**config.mk**
```make
export PLATFORM = asap7
export DESIGN_NAME = dp_pool_ctrl
export DESIGN_NICKNAME = d
export VERILOG_FILES = /design/src/rtl/dp_package.sv /design/src/rtl/dp_pool_addr_gen.sv /design/src/rtl/dp_pool_ctrl.sv
export SDC_FILE = /design/constraint.sdc
export NUM_CORES = 1
export LEC_CHECK = 0
export BUFFER_PORTS_ARGS = -buffer_cell BUFx2_ASAP7_75t_R
export CELL_PAD_IN_SITES_DETAIL_PLACEMENT = 1
export CELL_PAD_IN_SITES_GLOBAL_PLACEMENT = 2
export CORE_MARGIN = 2.5
export CORE_UTILIZATION = 40
export CORNER = TC
export DETAILED_ROUTE_END_ITERATION = 10
export GPL_TIMING_DRIVEN = 0
export PLACE_DENSITY_LB_ADDON = 0.3
export RECOVER_POWER = 25
export SYNTH_ARGS = -nofsm -noshare
export SYNTH_HDL_FRONTEND = slang
export SYNTH_HIERARCHICAL = 1
export SYNTH_MINIMUM_KEEP_SIZE = 0
export SYNTH_SLANG_ARGS = --single-unit
```
**constraint.sdc**
```tcl
# times in ps, capacitances in fF
create_clock -name clk_i -period 940 [get_ports clk_i]
set_input_delay 188 -clock clk_i [delete_from_list [all_inputs] [get_ports clk_i]]
set_output_delay 188 -clock clk_i [all_outputs]
set_load 1 [all_outputs]
```
**src/rtl/dp_package.sv**
```systemverilog
// Shared types for the dp engine 3x3 max-pool sequencer.
// Pool window edge, controller states and the latched job configuration.
package dp_package;

    localparam int POOL_WIN    = 3;
    localparam int POOL_ADDR_W = 32;
    localparam int POOL_DIM_W  = 8;

    typedef enum logic [1:0] {
        IDLE,
        ISSUE,
        WAIT_RES,
        DONE
    } pool_ctrl_state_t;

    typedef struct packed {
        logic [POOL_ADDR_W-1:0] in_base;
        logic [POOL_ADDR_W-1:0] out_base;
        logic [POOL_DIM_W-1:0]  in_w;
        logic [POOL_DIM_W-1:0]  in_h;
        logic [1:0]             stride;
    } pool_cfg_t;

endpackage

```
**src/rtl/dp_pool_addr_gen.sv**
```systemverilog
// Window/element walker for the max-pool sequencer.
// Running sums only: stride steps use shift-add, never a multiplier.
module dp_pool_addr_gen
    import dp_package::*;
#(
    parameter int ADDR_WIDTH = POOL_ADDR_W,
    parameter int DIM_WIDTH  = POOL_DIM_W,
    parameter int WIN        = POOL_WIN
) (
    input  logic                  clk_i,
    input  logic                  rst_ni,
    input  logic [ADDR_WIDTH-1:0] base_i,
    input  logic [DIM_WIDTH-1:0]  in_w_i,
    input  logic [DIM_WIDTH-1:0]  in_h_i,
    input  logic [1:0]            stride_i,
    input  logic                  init_i,
    input  logic                  advance_elem_i,
    input  logic                  advance_win_i,
    output logic [ADDR_WIDTH-1:0] addr_o,
    output logic                  last_elem_o,
    output logic                  last_win_o
);

    localparam int KW = $clog2(WIN);
    localparam int XW = DIM_WIDTH + 2;
    localparam logic [KW-1:0] KMAX = KW'(WIN - 1);

    logic [DIM_WIDTH-1:0]  xs_q, ys_q;
    logic [KW-1:0]         kx_q, ky_q;
    logic [ADDR_WIDTH-1:0] win_off_q, row_off_q;
    logic [ADDR_WIDTH-1:0] w_ext, row_step;
    logic [XW-1:0]         x_next, y_next;
    logic                  x_fit, y_fit;

    assign w_ext    = ADDR_WIDTH'(in_w_i);
    assign row_step = (stride_i[1] ? (w_ext << 1) : '0)
                    + (stride_i[0] ? w_ext : '0);

    assign x_next = XW'(xs_q) + XW'(stride_i) + XW'(WIN);
    assign y_next = XW'(ys_q) + XW'(stride_i) + XW'(WIN);
    assign x_fit  = x_next <= XW'(in_w_i);
    assign y_fit  = y_next <= XW'(in_h_i);

    assign last_elem_o = (kx_q == KMAX) && (ky_q == KMAX);
    assign last_win_o  = !x_fit && !y_fit;

    assign addr_o = base_i + row_off_q
                  + ADDR_WIDTH'(xs_q) + ADDR_WIDTH'(kx_q);

    always_ff @(posedge clk_i or negedge rst_ni) begin
        if (!rst_ni) begin
            xs_q      <= '0;
            ys_q      <= '0;
            kx_q      <= '0;
            ky_q      <= '0;
            win_off_q <= '0;
            row_off_q <= '0;
        end else if (init_i) begin
            xs_q      <= '0;
            ys_q      <= '0;
            kx_q      <= '0;
            ky_q      <= '0;
            win_off_q <= '0;
            row_off_q <= '0;
        end else if (advance_elem_i) begin
            if (kx_q == KMAX) begin
                kx_q <= '0;
                if (ky_q == KMAX) begin
                    ky_q      <= '0;
                    row_off_q <= win_off_q;
                end else begin
                    ky_q      <= ky_q + KW'(1);
                    row_off_q <= row_off_q + w_ext;
                end
            end else begin
                kx_q <= kx_q + KW'(1);
            end
        end else if (advance_win_i) begin
            // element walk already rewound row_off to the window's top row
            if (x_fit) begin
                xs_q <= xs_q + DIM_WIDTH'(stride_i);
            end else begin
                xs_q      <= '0;
                ys_q      <= ys_q + DIM_WIDTH'(stride_i);
                win_off_q <= win_off_q + row_step;
                row_off_q <= win_off_q + row_step;
            end
        end
    end

endmodule

```
**src/rtl/dp_pool_ctrl.sv**
```systemverilog
// Max-pool window sequencer: issues WIN*WIN element addresses per window.
// Optional DP_POOL_CTRL_PERF_EN adds busy/stall cycle counters.
module dp_pool_ctrl
    import dp_package::*;
#(
    parameter int ADDR_WIDTH = POOL_ADDR_W,
    parameter int DIM_WIDTH  = POOL_DIM_W,
    parameter int WIN        = POOL_WIN
) (
    input  logic                   clk_i,
    input  logic                   rst_ni,
    input  logic                   start_i,
    input  logic                   clear_i,
    input  logic [ADDR_WIDTH-1:0]  in_base_i,
    input  logic [ADDR_WIDTH-1:0]  out_base_i,
    input  logic [DIM_WIDTH-1:0]   in_w_i,
    input  logic [DIM_WIDTH-1:0]   in_h_i,
    input  logic [1:0]             stride_i,
    output logic                   addr_valid_o,
    input  logic                   addr_ready_i,
    output logic [ADDR_WIDTH-1:0]  addr_o,
    input  logic                   res_valid_i,
    input  logic                   res_ready_i,
    output logic [ADDR_WIDTH-1:0]  out_addr_o,
    output logic                   busy_o,
    output logic                   done_o,
    output logic                   err_o,
    output logic [2*DIM_WIDTH-1:0] nout_o
`ifdef DP_POOL_CTRL_PERF_EN
    ,
    output logic [31:0]            perf_cycles_o,
    output logic [31:0]            perf_stall_o
`endif
);

    pool_ctrl_state_t state_q;
    pool_cfg_t        cfg_q, cfg_d;
    logic             legal, res_hs, addr_acc, start_acc;
    logic             last_elem, last_win;

    assign cfg_d = '{in_base:  in_base_i,
                     out_base: out_base_i,
                     in_w:     in_w_i,
                     in_h:     in_h_i,
                     stride:   stride_i};

    assign legal = (in_w_i >= DIM_WIDTH'(WIN))
                && (in_h_i >= DIM_WIDTH'(WIN))
                && (stride_i != 2'd0);

    assign res_hs    = res_valid_i && res_ready_i;
    assign addr_acc  = addr_valid_o && addr_ready_i;
    assign start_acc = (state_q == IDLE) && start_i && !clear_i;

    assign out_addr_o = cfg_q.out_base + ADDR_WIDTH'(nout_o);

    dp_pool_addr_gen #(
        .ADDR_WIDTH (ADDR_WIDTH),
        .DIM_WIDTH  (DIM_WIDTH),
        .WIN        (WIN)
    ) u_addr_gen (
        .clk_i          (clk_i),
        .rst_ni         (rst_ni),
        .base_i         (cfg_q.in_base),
        .in_w_i         (cfg_q.in_w),
        .in_h_i         (cfg_q.in_h),
        .stride_i       (cfg_q.stride),
        .init_i         (start_acc && legal),
        .advance_elem_i (addr_acc && !clear_i),
        .advance_win_i  ((state_q == WAIT_RES) && res_hs && !clear_i),
        .addr_o         (addr_o),
        .last_elem_o    (last_elem),
        .last_win_o     (last_win)
    );

    always_ff @(posedge clk_i or negedge rst_ni) begin
        if (!rst_ni) begin
            state_q      <= IDLE;
            cfg_q        <= '0;
            addr_valid_o <= 1'b0;
            busy_o       <= 1'b0;
            done_o       <= 1'b0;
            err_o        <= 1'b0;
            nout_o       <= '0;
        end else begin
            done_o <= 1'b0;
            if (clear_i) begin
                state_q      <= IDLE;
                addr_valid_o <= 1'b0;
                busy_o       <= 1'b0;
            end else begin
                // a result outside the wait window is a protocol error
                if (res_hs && state_q != WAIT_RES) err_o <= 1'b1;
                unique case (state_q)
                    IDLE: if (start_i) begin
                        cfg_q  <= cfg_d;
                        nout_o <= '0;
                        err_o  <= !legal;
                        if (legal) begin
                            state_q      <= ISSUE;
                            addr_valid_o <= 1'b1;
                            busy_o       <= 1'b1;
                        end else begin
                            state_q <= DONE;
                            done_o  <= 1'b1;
                        end
                    end
                    ISSUE: if (addr_acc && last_elem) begin
                        addr_valid_o <= 1'b0;
                        state_q      <= WAIT_RES;
                    end
                    WAIT_RES: if (res_hs) begin
                        nout_o <= nout_o + (2*DIM_WIDTH)'(1);
                        if (last_win) begin
                            state_q <= DONE;
                            done_o  <= 1'b1;
                            busy_o  <= 1'b0;
                        end else begin
                            state_q      <= ISSUE;
                            addr_valid_o <= 1'b1;
                        end
                    end
                    DONE:    state_q <= IDLE;
                    default: state_q <= IDLE;
                endcase
            end
        end
    end

`ifdef DP_POOL_CTRL_PERF_EN
    always_ff @(posedge clk_i or negedge rst_ni) begin
        if (!rst_ni) begin
            perf_cycles_o <= '0;
            perf_stall_o  <= '0;
        end else if (start_acc) begin
            perf_cycles_o <= '0;
            perf_stall_o  <= '0;
        end else begin
            if (busy_o && !(&perf_cycles_o))
                perf_cycles_o <= perf_cycles_o + 32'd1;
            if (addr_valid_o && !addr_ready_i && !(&perf_stall_o))
                perf_stall_o <= perf_stall_o + 32'd1;
        end
    end
`endif

endmodule
```
### Yosys cells after proc, flatten, opt, wreduce, memory -nomap -nowiden

Cells that the tools add are included.

* flip-flop bits (word level): 188
* input port bits: 89
* output and inout port bits: 84
* logic and storage cells: 147

* $add $sub $neg: 16
* $lt $le $gt $ge: 4
* equality and inequality tests: 18
* multiplexer cells: 55
* bitwise gates (word level): 1
* reductions and logical operators: 36

Operators with widths (count)
* 32-bit two-way mux: 8
* 32-bit adder: 3
* 8-bit two-way mux: 9
* 32-bit by 8-bit adder with 32-bit output: 2
* 32-bit by 16-bit adder with 32-bit output: 1
* 32-bit by 2-bit adder with 32-bit output: 1
* 16-bit two-way mux: 2
* 16-bit case mux with 2 select lines: 1
* 2-bit two-way mux: 13
* 10-bit by 2-bit adder with 10-bit output, second input constant: 2
* 10-bit by 8-bit <= comparator with 1-bit output: 2
* 8-bit by 2-bit adder with 9-bit output: 2
* 3-bit inequality test, second input constant: 6
* 1-bit two-way mux: 17
* 16-bit by 1-bit adder with 16-bit output, second input constant: 1
* 8-bit by 2-bit adder with 8-bit output: 2
* 8-bit by 2-bit >= comparator with 1-bit output, second input constant: 2
* 1-bit logical AND: 14
* 3-bit AND reduction: 4
* 2-bit nonzero test: 5
* 9-bit two-way mux: 1
* 2-bit == test, second input constant: 4
* 2-bit case mux with 4 select lines: 1
* 2-bit inequality test, second input constant: 3
* 16 further kinds: 24

### Longest topological paths before layout

Gate-level depths: netlist of the first run.

* word-level depth: 9
* gate-level depth with buffers: 21
* gate-level depth less buffers: 17

### By module

The synthesis of the first run kept the hierarchy.

By module, submodules not included
* dp_pool_addr_gen: instances 1, cells each 1170, area each 146.500 sq um, seq. area each 31.843 sq um
* dp_pool_ctrl: instances 1, cells each 631, area each 88.326 sq um, seq. area each 39.424 sq um

### Worst setup path after synthesis of the first run

Ideal clock, no wire load.

* kind: register -> output
* start: register u_addr_gen.xs_q[1]
* end: output addr_o[28]
* arrival: 600.4 ps
* data required time: 752.0 ps
* slack: 151.6 ps
* stages on the path, launching flop included: 14
* buffers on the path: 0
* cells stage by stage: DFFASRHQNx1 FAx1 INVx1 FAx1 OA211x2 OR4x1 AO32x1 AO33x2 OR5x1 AND5x1 OR3x1 AOI21x1 OA33x2 XNOR2x2

* cells in the longest elaborated chain, start to end: 2

RTL lines
* start: declaration: line dp_pool_addr_gen.sv:28 `logic [DIM_WIDTH-1:0] xs_q, ys_q;`
* start signal: assignment: line dp_pool_addr_gen.sv:81 `xs_q <= xs_q + DIM_WIDTH'(stride_i);`
* 32-bit by 8-bit adder with 32-bit output: line dp_pool_addr_gen.sv:48 `+ ADDR_WIDTH'(xs_q) + ADDR_WIDTH'(kx_q);`
* 32-bit by 2-bit adder with 32-bit output: line dp_pool_addr_gen.sv:48
* end: declaration: line dp_pool_ctrl.sv:21 `output logic [ADDR_WIDTH-1:0] addr_o,`

Every way passes these cells.

### Worst setup path in the final report of the first run

Ends and elaborated chain as after synthesis.

==> results.md, run 1 <==
- GP Congestion: 0.574
- Fin nets: 2,302
- Initial DRC count: 386
- Worst setup startpoint: u_addr_gen/xs_q[1]
- Clock sinks: 188
- Pin count of the biggest net entering global routing: 67
- VDD IR-drop max: 2.92 mV
- Ports: 173
- Clock transition at path regs: 15 ps
- Drt via density: 7.52
- Synth top area cells: DFFASRHQNx1 (30%), XNOR2x2 (11%), AO21x1 (6.6%)
- Worst-path cell chain: FAx1, INVx1, FAx1, OA211x2, OR4x1, AO32x1, AO33x2, OR5x1, AND5x1, OR3x1, AOI21x1, OA33x2, XNOR2x2, BUFx2
- Failing checks: max-slew violations
- Total number of vias: 17,900
- HP Class: reg -> reg
- Share of the synthesized area in the top cell type: 30.3%
- Sequential area share after synthesis: 30.3%
- Total placed cells including tap cells: 2,338
- DRC viols: 0
- Most common cell in the netlist: INVx1
- # diodes: 0
- Die X: 29.2 um
- RR Startpoint: cfg_q[1]
- Cell Rows: 88
- Max Cap Viol: 0
- PortBufs: 172
- Wire length per cell: 2.66 um
- Unrepaired setup endpoints after global routing: false
- Most frequent CP cell: FAx1
- Status: finished, violations left
- Stages on worst setup path: 14
- 1st-pass router iterations: 4
- M4 WL: 474 um
- Post-route insts no fill: 2,378
- R2R Setup Slk: 170 ps
- CTS buffer count: 17
- Pwr/cell area: 8390 nW/um^2
- Mapped cell area: 235 sq um
- Gate count after technology mapping: 1,801
- First-pass GRT wire length: 9530 um
- Initial Utilization: 40.9%
- Nature of the critical path endpoint: output port
- Hold path depth: 1
- Design area: 269 sq um
- Fin. max-slew vios: 117
- Max Root-Sink Buffers: 2
- Arr. time, crit path: 728 ps
- Post-synth ARST share: 100%
- Post-synth top cells: INVx1 (208), DFFASRHQNx1 (188), AO21x1 (176), XNOR2x2 (154), AND2x2 (138)
- Pleak: 210 nW
- Worst slew pin tran: 352 ps
- Fillers: 3,920
- CP max stage delay: 73 ps
- Die H: 29.2 um
- CP Launch Type: flip-flop
- Total die area: 854 sq um
- Required time worst endpoint: 752 ps
- Layout cell share with drive strength beyond 1: 41.0%
- Final Hold Fails: 0
- Detailed Place HPWL: 5010 um
- Root buffer cell: BUFx8
- Total Wirelength: 6330 um
- GRT Resource Usage Total: 8.79%
- Footprint of the multi-input gates: 147 sq um
- Yosys warns: 33
- Vias in the first global route: 16,700
- Setup violations, final: 0
- Post-route ant nets: 0
- M2 Wirelength: 2630 um
- Critical-path top delay cell: DFFASRHQNx1
- Synth unique cells: 46
- WS Path Type: reg -> out
- Register Area: 71.3 sq um
- Synth-to-layout area growth: 14.6%
- Worst path top cell family by delay: compound AO/OA/AOI/OAI gates
- H-tree levels: 4
- Routed wl M3: 3020 um
- Gr ovfl total: 0
- Post-synth top flop: DFFASRHQNx1
- HP Start: u_addr_gen/win_off_q[6]
- Synth area leader: DFFASRHQNx1
- Final TNS setup: 0 ps
- Critical Path Fanout Max: 4
- Flop and latch count out of synthesis: 188
- Buf/Inv on CP: 2
- Clk_skew: 8.54 ps
- Area after DPL: 262 sq um
- Slew headroom: -9.85%
- R2R cell count: 18
- CTS tree: built
- Core box area: 574 sq um
- Crit share post-route: 97.4%
- Crit path time final: 916 ps
- Max frequency: 1090 MHz
- Syn_area_per_cell: 0.130 sq um
- Clock Latency Late Sink: 85 ps
## worst paths after layout
kind,endpoint
setup reg to reg,busy_o
max in group asynchronous,cfg_q[37]
hold / removal,u_addr_gen/win_off_q[6]
setup / recovery,addr_o[28]
hold reg to reg,u_addr_gen/win_off_q[6]
min in group asynchronous,cfg_q[8]
## worst register-to-register path, stage delays in order, from the launching register on
cell and delay, ps:
DFFASRHQNx1 55, INVx1 38, BUFx2 51, INVx1 31, FAx1 127, INVx1 70, AO211x2 49, AND3x1 31
OR3x1 25, AND4x2 38, OA211x2 27, OA33x2 37, INVx1 16, AOI211x1 31, INVx1 16, OR3x1 41
NAND2x1 16, AND3x1 25, OA211x2 26
## cell type report
class	count	share of cell area [%]
sequential	188	26.5
tap	176	1.91
tie	188	3.06
multi-input combinational	1313	54.7
clock buffer	24	2.38
timing repair buffer	184	5.17
clock inverter	7	0.238
inverter	208	3.39
buffer	90	2.63
## cell usage in the layout, fill, tap and decap left out, types with 4 or more instances in the layout
cell,instances
INVx4,4
AOI211x1,8
NAND2x1,79
AO32x1,18
AND2x2,138
AO22x1,15
OA33x2,4
NOR2x1,78
MAJx2,45
AND3x1,68
OR2x2,45
OR4x1,39
OAI22x1,19
NAND3x1,5
OA211x2,42
BUFx3,20
INVx1,206
TIEHIx1,188
FAx1,23
OR3x1,76
XNOR2x2,154
OAI21x1,44
AOI21x1,23
XOR2x2,58
OA21x2,92
BUFx2,249
AO221x1,14
NOR3x1,4
OR5x1,11
DFFASRHQNx1,188
AOI22x1,4
AND4x1,10
BUFx16f,16
AO21x1,176
## timing repair
action | 4_1_cts | 5_1_grt
setup endpoints to repair | 4 | 2
setup buffers | 4 | 5
pin swaps | 2 | 6
resized for setup | 0 | 2
hold buffers | 0 | 0
## where the power goes
group	total, mW	internal [mW]	switching (mW)
Clock	0.251	0.146	0.105
Sequential	0.409	0.319	0.0907
Combinational	1.60	0.851	0.745
Total	2.26	1.32	0.940
## per-layer routing
layer  up-vias  part of all wire [%]  track usage [%]
M1        6659                     -                -
M2       10300                    42             20.8
M3         785                    48             17.4
M4         151                   7.5             2.47
M5           4                   3.2             2.15
M6           4                     0                0
M7           -                     0                0
## kinds of logic after synthesis
logic type	after synthesis	synth area share, %
other	2	0.0373
DFF	188	30.3
buffers and inverters	298	6.89
and+or+nand+nor	558	21.6
xor gates and xnor gates	213	14.6
AOI/OAI and AO/OA	474	22.1
adders and majority gates	68	4.51
## flip-flops by register name, indices dropped and copies added, names as in the netlist
signal and flops:
cfg_q 82, u_addr_gen/row_off_q 32, u_addr_gen/win_off_q 32, nout_o 16
u_addr_gen/xs_q 8, u_addr_gen/ys_q 8, state_q 2, u_addr_gen/kx_q 2
u_addr_gen/ky_q 2, addr_valid_o 1, busy_o 1, done_o 1
err_o 1
## through the flow
step	setup slack (ps)	util, %	power [mW]	hold WS (ps)
floorplan	152	-	1.68	55.1
global placement	56.9	45.4	1.99	56.4
detailed placement	50.2	45.7	2.00	58.1
CTS	3.23	47.0	2.26	57.7
global route	0.473	46.9	2.36	60.0
finish	24.0	46.9	2.26	57.5
Power figures use the tool's default switching activity.
==> run 2, diff against run 1 <==
CORE_MARGIN = 1   (was 2.5)
==> results.md, run 2 (synthesis gave the netlist of run 1 again) <==
- Status: finished, violations left (unchanged)
- Failing checks: max-slew violations (unchanged)
- # diodes: 0 (unchanged)
- Pwr/cell area: 8350 nW/um^2 (was 8390 nW/um^2)
- Required time worst endpoint: 752 ps (about the same)
- Ports: 173 (unchanged)
- PortBufs: 172 (unchanged)
- Layout cell share with drive strength beyond 1: 41.1% (was 41.0%)
- Final WS setup: 22.9 ps (was 24.0 ps)
- GP Congestion: 0.580 (was 0.574)
- Pleak: 210 nW (about the same)
- Worst setup startpoint: u_addr_gen/kx_q[1] (was u_addr_gen/xs_q[1])
- CP max stage delay: 83 ps (was 73 ps)
- DRC viols: 0 (unchanged)
- Initial DRC count: 424 (was 386)
- Total number of vias: 17,900 (about the same)
- Dpl ws: 50.3 ps (was 50.2 ps)
- VDD IR-drop max: 2.89 mV (was 2.92 mV)
- Worst-path cell chain: FAx1, INVx1, FAx1, OA211x2, OR4x1, AO32x1, AO33x2, OR5x1, AND5x1, OR3x1, AOI21x1, OA33x2, XNOR2x2, BUFx2 (unchanged)
- Max Root-Sink Buffers: 2 (unchanged)
- RR Startpoint: cfg_q[1] (unchanged)
- Hold Slack: 59.3 ps (was 57.5 ps)
- Clk_skew: 8.12 ps (was 8.54 ps)
- Largest register FFs: 82 (unchanged)
- Crit share post-route: 97.6% (was 97.4%)
- R2R Setup Slk: 169 ps (was 170 ps)
- Core box area: 581 sq um (was 574 sq um)
- Post-route insts no fill: 2,383 (was 2,378)
- Cell Rows: 89 (was 88)
- Fin nets: 2,304 (was 2,302)
- Vias in the first global route: 16,600 (was 16,700)
- CP endpoint: addr_o[28] (unchanged)
- CTS buffer count: 17 (unchanged)
- Critical-path top delay cell: FAx1 (was DFFASRHQNx1)
- Drt via density: 7.51 (was 7.52)
- Max Cap Viol: 0 (unchanged)
- Most frequent CP cell: FAx1 (unchanged)
- WS Path Type: reg -> out (unchanged)
- Gr ovfl total: 0 (unchanged)
- Clock transition at path regs: 15 ps (about the same)
- Setup violations, final: 0 (unchanged)
- Slew headroom: -14.5% (was -9.85%)
- H-tree levels: 4 (unchanged)
- Clock Latency Late Sink: 84 ps (was 85 ps)
- Pin count of the biggest net entering global routing: 77 (was 67)
- Clock sinks: 188 (unchanged)
- M2 Wirelength: 2520 um (was 2630 um)
- GRT Resource Usage Total: 10.5% (was 8.79%)
- Fin. max-slew vios: 116 (was 117)
- Nature of the critical path endpoint: output port (unchanged)
- CP Launch Type: flip-flop (unchanged)
- Worst slew pin tran: 366 ps (was 352 ps)
- CTS tree: built (unchanged)
- Leading cell type in the layout, fill and taps excluded: BUFx2 (unchanged)
- Total placed cells including tap cells: 2,340 (was 2,338)
- FF-to-FF End: busy_o (unchanged)
- First-pass GRT wire length: 9170 um (was 9530 um)
- R2R cell count: 18 (unchanged)
- Root buffer cell: BUFx8 (unchanged)
- Routed wl M3: 2900 um (was 3020 um)
- Final Hold Fails: 0 (unchanged)
- Total die area: 688 sq um (was 854 sq um)
- Crit path time final: 917 ps (was 916 ps)
- Total Wirelength: 6030 um (was 6330 um)
- Detailed Place HPWL: 4700 um (was 5010 um)
- M4 WL: 443 um (was 474 um)
- Arr. time, crit path: 729 ps (was 728 ps)
- Largest registers: cfg_q: 82 flops, u_addr_gen/row_off_q: 32 flops, u_addr_gen/win_off_q: 32 flops (unchanged)
- Initial Utilization: 40.4% (was 40.9%)
- Top reg by flops: cfg_q (unchanged)
- Post-CTS Hold Fix Bufs: 0 (unchanged)
- 1st-pass router iterations: 4 (unchanged)
- Critical Path Fanout Max: 4 (unchanged)
- Design area: 269 sq um (about the same)
- Most frequent cells in the layout: BUFx2 (249), INVx1 (205), DFFASRHQNx1 (188), TIEHIx1 (188), AO21x1 (175) (was BUFx2 (249), INVx1 (206), DFFASRHQNx1 (188), TIEHIx1 (188), AO21x1 (176))
- Area after DPL: 262 sq um (about the same)
- Die X: 26.2 um (was 29.2 um)
- Synth-to-layout area growth: 14.6% (about the same)
- Post-route ant nets: 0 (unchanged)
- Max frequency: 1090 MHz (about the same)
- HP Class: reg -> reg (unchanged)
- Wire length per cell: 2.53 um (was 2.66 um)
- Die H: 26.2 um (was 29.2 um)
[run 2: timing repair]
action,4_1_cts,5_1_grt
pin swaps,2,11
setup buffers,4,7
setup endpoints to repair,4,2
resized for setup,1,3
[run 2: layout make-up]
class                   count  area (sq um)
tie cells                 188          8.22
repair buffers            186          13.7
inverters                 208          9.14
multi-input cells        1313           147
fillers                  3968           312
well taps                 178          5.19
clock buffers              22          6.17
flip-flops and latches    188          71.3
plain buffers              90          7.07
clock inverters            10         0.962
[run 2: worst min path at each step]
stage | endpoint | from | depth (start not counted) | slack (ps)
after detailed placement | u_addr_gen/win_off_q[6] | u_addr_gen/win_off_q[6] | 1 | 58
after floorplan | u_addr_gen/win_off_q[6] | u_addr_gen/win_off_q[6] | 1 | 55
final | u_addr_gen/win_off_q[6] | u_addr_gen/win_off_q[6] | 1 | 59
after CTS | u_addr_gen/win_off_q[6] | u_addr_gen/win_off_q[6] | 1 | 58
after global routing | u_addr_gen/win_off_q[6] | u_addr_gen/win_off_q[6] | 1 | 60
after global placement | u_addr_gen/win_off_q[6] | u_addr_gen/win_off_q[6] | 1 | 57
[run 2: worst max-delay path: cells and delay by family, from the launching register on]
family,cells,cell delay (ps)
compound gates,5,199
xor+xnor,1,34
fa+ha+maj,2,139
buf+inv,2,41
flops,1,73
simple gates,4,154
[run 2: power breakdown]
part           switching, mW  leakage [nW]  total [mW]  internal [mW]
Sequential            0.0890          30.9       0.408          0.319
Combinational          0.736           168        1.59          0.853
Clock                  0.107          10.8       0.251          0.144
Total                  0.932           210        2.25           1.32
[run 2: through the flow]
step                util [%]  power, mW  TNS [ps]
floorplan                  -       1.68         0
global placement        44.8       1.97         0
detailed placement      45.1       1.99         0
CTS                     46.4       2.25         0
global route            46.3       2.34     -3.46
finish                  46.3       2.25         0
[run 2: per-layer routing]
| metal | share of wire (%) | up-vias | track usage [%] |
|---|---|---|---|
| M2 | 42 | 10300 | 25.6 |
| M3 | 48 | 811 | 20.6 |
| M4 | 7.4 | 145 | 2.46 |
| M5 | 2.6 | 0 | 2.37 |
| M1 | - | 6664 | - |
| M7 | 0 | - | 0 |
| M6 | 0 | 0 | 0 |
==> run 3, diff against run 2 <==
BUFFER_PORTS_ARGS = not set   (was -buffer_cell BUFx2_ASAP7_75t_R)
CORE_MARGIN = 1.5   (was 1)
CORE_UTILIZATION = 43   (was 40)
DONT_BUFFER_PORTS = 1   (was not set)
PLACE_DENSITY = 0.88   (was not set)
PLACE_DENSITY_LB_ADDON = not set   (was 0.3)
==> results.md, run 3 (synthesis gave the netlist of run 1 again) <==
- Total die area: 695 sq um (was 688 sq um)
- CP max stage delay: 65 ps (was 83 ps)
- Detailed Place HPWL: 4560 um (was 4700 um)
- Cell Rows: 86 (was 89)
- HP Class: reg -> reg (unchanged)
- Critical Path Fanout Max: 4 (unchanged)
- Unrepaired setup endpoints after global routing: false
- R2R Setup Slk: 166 ps (was 169 ps)
- Hold Slack: 57.7 ps (was 59.3 ps)
- Worst slew pin tran: 272 ps (was 366 ps)
- H-tree levels: 4 (unchanged)
- Pin count of the biggest net entering global routing: 189 (was 77)
- Max Root-Sink Buffers: 2 (unchanged)
- Root buffer cell: BUFx8 (unchanged)
- Largest register FFs: 82 (unchanged)
- Layout cell share with drive strength beyond 1: 35.7% (was 41.1%)
- Most frequent CP cell: INVx1 (was FAx1)
- WS Path Type: reg -> out (unchanged)
- Fin nets: 2,123 (was 2,304)
- Buf/Inv on CP: 4 (was 2)
- Vias in the first global route: 16,000 (was 16,600)
- Crit share post-route: 96.1% (was 97.6%)
- Slew headroom: 14.9% (was -14.5%)
- Worst-path cell chain: INVx1, INVx1, FAx1, INVx1, FAx1, BUFx3, OA211x2, OR4x1, AO32x1, AO33x2, OR5x1, AND5x1, OR3x1, AOI21x1, OA33x2, XNOR2x2 (was FAx1, INVx1, FAx1, OA211x2, OR4x1, AO32x1, AO33x2, OR5x1, AND5x1, OR3x1, AOI21x1, OA33x2, XNOR2x2, BUFx2)
- Core box area: 542 sq um (was 581 sq um)
- Setup violations, final: 0 (unchanged)
- VDD IR-drop max: 2.45 mV (was 2.89 mV)
- Initial Utilization: 43.4% (was 40.4%)
- Max Cap Viol: 0 (unchanged)
- Clock Latency Late Sink: 86 ps (was 84 ps)
- Worst path top cell family by delay: compound AO/OA/AOI/OAI gates (unchanged)
- Max frequency: 1110 MHz (was 1090 MHz)
- Top reg by flops: cfg_q (unchanged)
- PortBufs: 0 (was 172)
- Ports: 173 (unchanged)
- Final TNS setup: 0 ps (unchanged)
- Gr ovfl total: 0 (unchanged)
- Status: finished clean (was finished, violations left)
- DRC viols: 0 (unchanged)
- Critical-path top delay cell: FAx1 (unchanged)
- Die X: 26.4 um (was 26.2 um)
- Pleak: 196 nW (was 210 nW)
- Required time worst endpoint: 752 ps (about the same)
- Leading cell type in the layout, fill and taps excluded: INVx1 (was BUFx2)
- Wire length per cell: 2.69 um (was 2.53 um)
- GRT Resource Usage Total: 10.2% (was 10.5%)
- Dpl ws: 66.5 ps (was 50.3 ps)
- Post-route ant nets: 0 (unchanged)
- CP Launch Type: flip-flop (unchanged)
- CTS tree: built (unchanged)
- 1st-pass router iterations: 4 (unchanged)
- Total Wirelength: 5900 um (was 6030 um)
- Crit path time final: 904 ps (was 917 ps)
- Drt via density: 7.89 (was 7.51)
- Final WS setup: 36.5 ps (was 22.9 ps)
- Nature of the critical path endpoint: output port (unchanged)
- CTS buffer count: 17 (unchanged)
- First-pass GRT wire length: 8960 um (was 9170 um)
- Clock sinks: 188 (unchanged)
- Final Hold Fails: 0 (unchanged)
- Clk_skew: 9.45 ps (was 8.12 ps)
- GP Congestion: 0.582 (was 0.580)
- Largest registers: cfg_q: 82 flops, u_addr_gen/row_off_q: 32 flops, u_addr_gen/win_off_q: 32 flops (unchanged)
- Fin. max-slew vios: 0 (was 116)
- Die H: 26.4 um (was 26.2 um)
- Most frequent cells in the layout: INVx1 (207), DFFASRHQNx1 (188), TIEHIx1 (188), AO21x1 (176), XNOR2x2 (154) (was BUFx2 (249), INVx1 (205), DFFASRHQNx1 (188), TIEHIx1 (188), AO21x1 (175))
- Total number of vias: 17,300 (was 17,900)
- # diodes: 0 (unchanged)
- Pwr/cell area: 8190 nW/um^2 (was 8350 nW/um^2)
- Initial DRC count: 430 (was 424)
- Arr. time, crit path: 716 ps (was 729 ps)
- Synth-to-layout area growth: 9.09% (was 14.6%)
- Clock transition at path regs: 15 ps (about the same)
## run 3: per-stage QoR
stage / cells / cell area, sq um / total power [mW] / util, %
after floorplan: 1987 / 243 / 1.68 / -
after global placement: 2159 / 248 / 1.83 / 45.8
after detailed placement: 2159 / 248 / 1.85 / 45.8
after CTS: 2194 / 256 / 2.11 / 47.3
after global routing: 2196 / 256 / 2.19 / 47.3
final: 2196 / 256 / 2.10 / 47.3
## run 3: final timing paths
kind	from	end	depth (start not counted)
max in group asynchronous	rst_ni	u_addr_gen/row_off_q[30]	0
min in group asynchronous	rst_ni	cfg_q[45]	0
min reg2reg	u_addr_gen/win_off_q[6]	u_addr_gen/win_off_q[6]	1
max reg2reg	cfg_q[1]	busy_o	18
max	cfg_q[51]	addr_o[28]	16
min	u_addr_gen/win_off_q[6]	u_addr_gen/win_off_q[6]	1
## run 3: worst register-to-register path: cells and delay by family (launching register included)
| kind | cells | stage delay [ps] |
|---|---|---|
| buffers and inverters | 6 | 220 |
| AND/OR/NAND/NOR | 6 | 176 |
| AO/OA/AOI/OAI | 5 | 174 |
| adder cells (fa/ha/maj) | 1 | 128 |
| flip-flops | 1 | 56 |
## run 3: cell type report
cell class,count,area [sq um]
buffer,90,7.07
inverter,208,9.11
clock inverter,12,1.88
sequential,188,71.3
clock buffer,20,5.86
tie,188,8.22
fill,3523,286
tap,172,5.02
timing repair buffer,5,0.437
multi-input combinational,1313,147
## run 3: layer usage
| metal | vias up | wire, um | GRT usage [%] |
|---|---|---|---|
| M1 | 6300 | - | - |
| M2 | 9917 | 2380 | 24.2 |
| M3 | 926 | 2810 | 19.9 |
| M4 | 173 | 500 | 2.78 |
| M5 | 2 | 200 | 2.64 |
| M6 | 0 | 2 | 0 |
| M7 | - | 0 | 0 |
## run 3: report_power, final
part	switching, mW	internal, mW	leakage, nW
registers	0.0910	0.318	30.9
logic	0.695	0.741	154
clock network	0.112	0.140	10.8
## run 3: timing repair
action | CTS | global route
pin swaps | 2 | 1
endpoints found under the setup margin | 2 | 2
setup buffers | 3 | 2
resized for setup | 0 | 1
hold buffers | 0 | 0
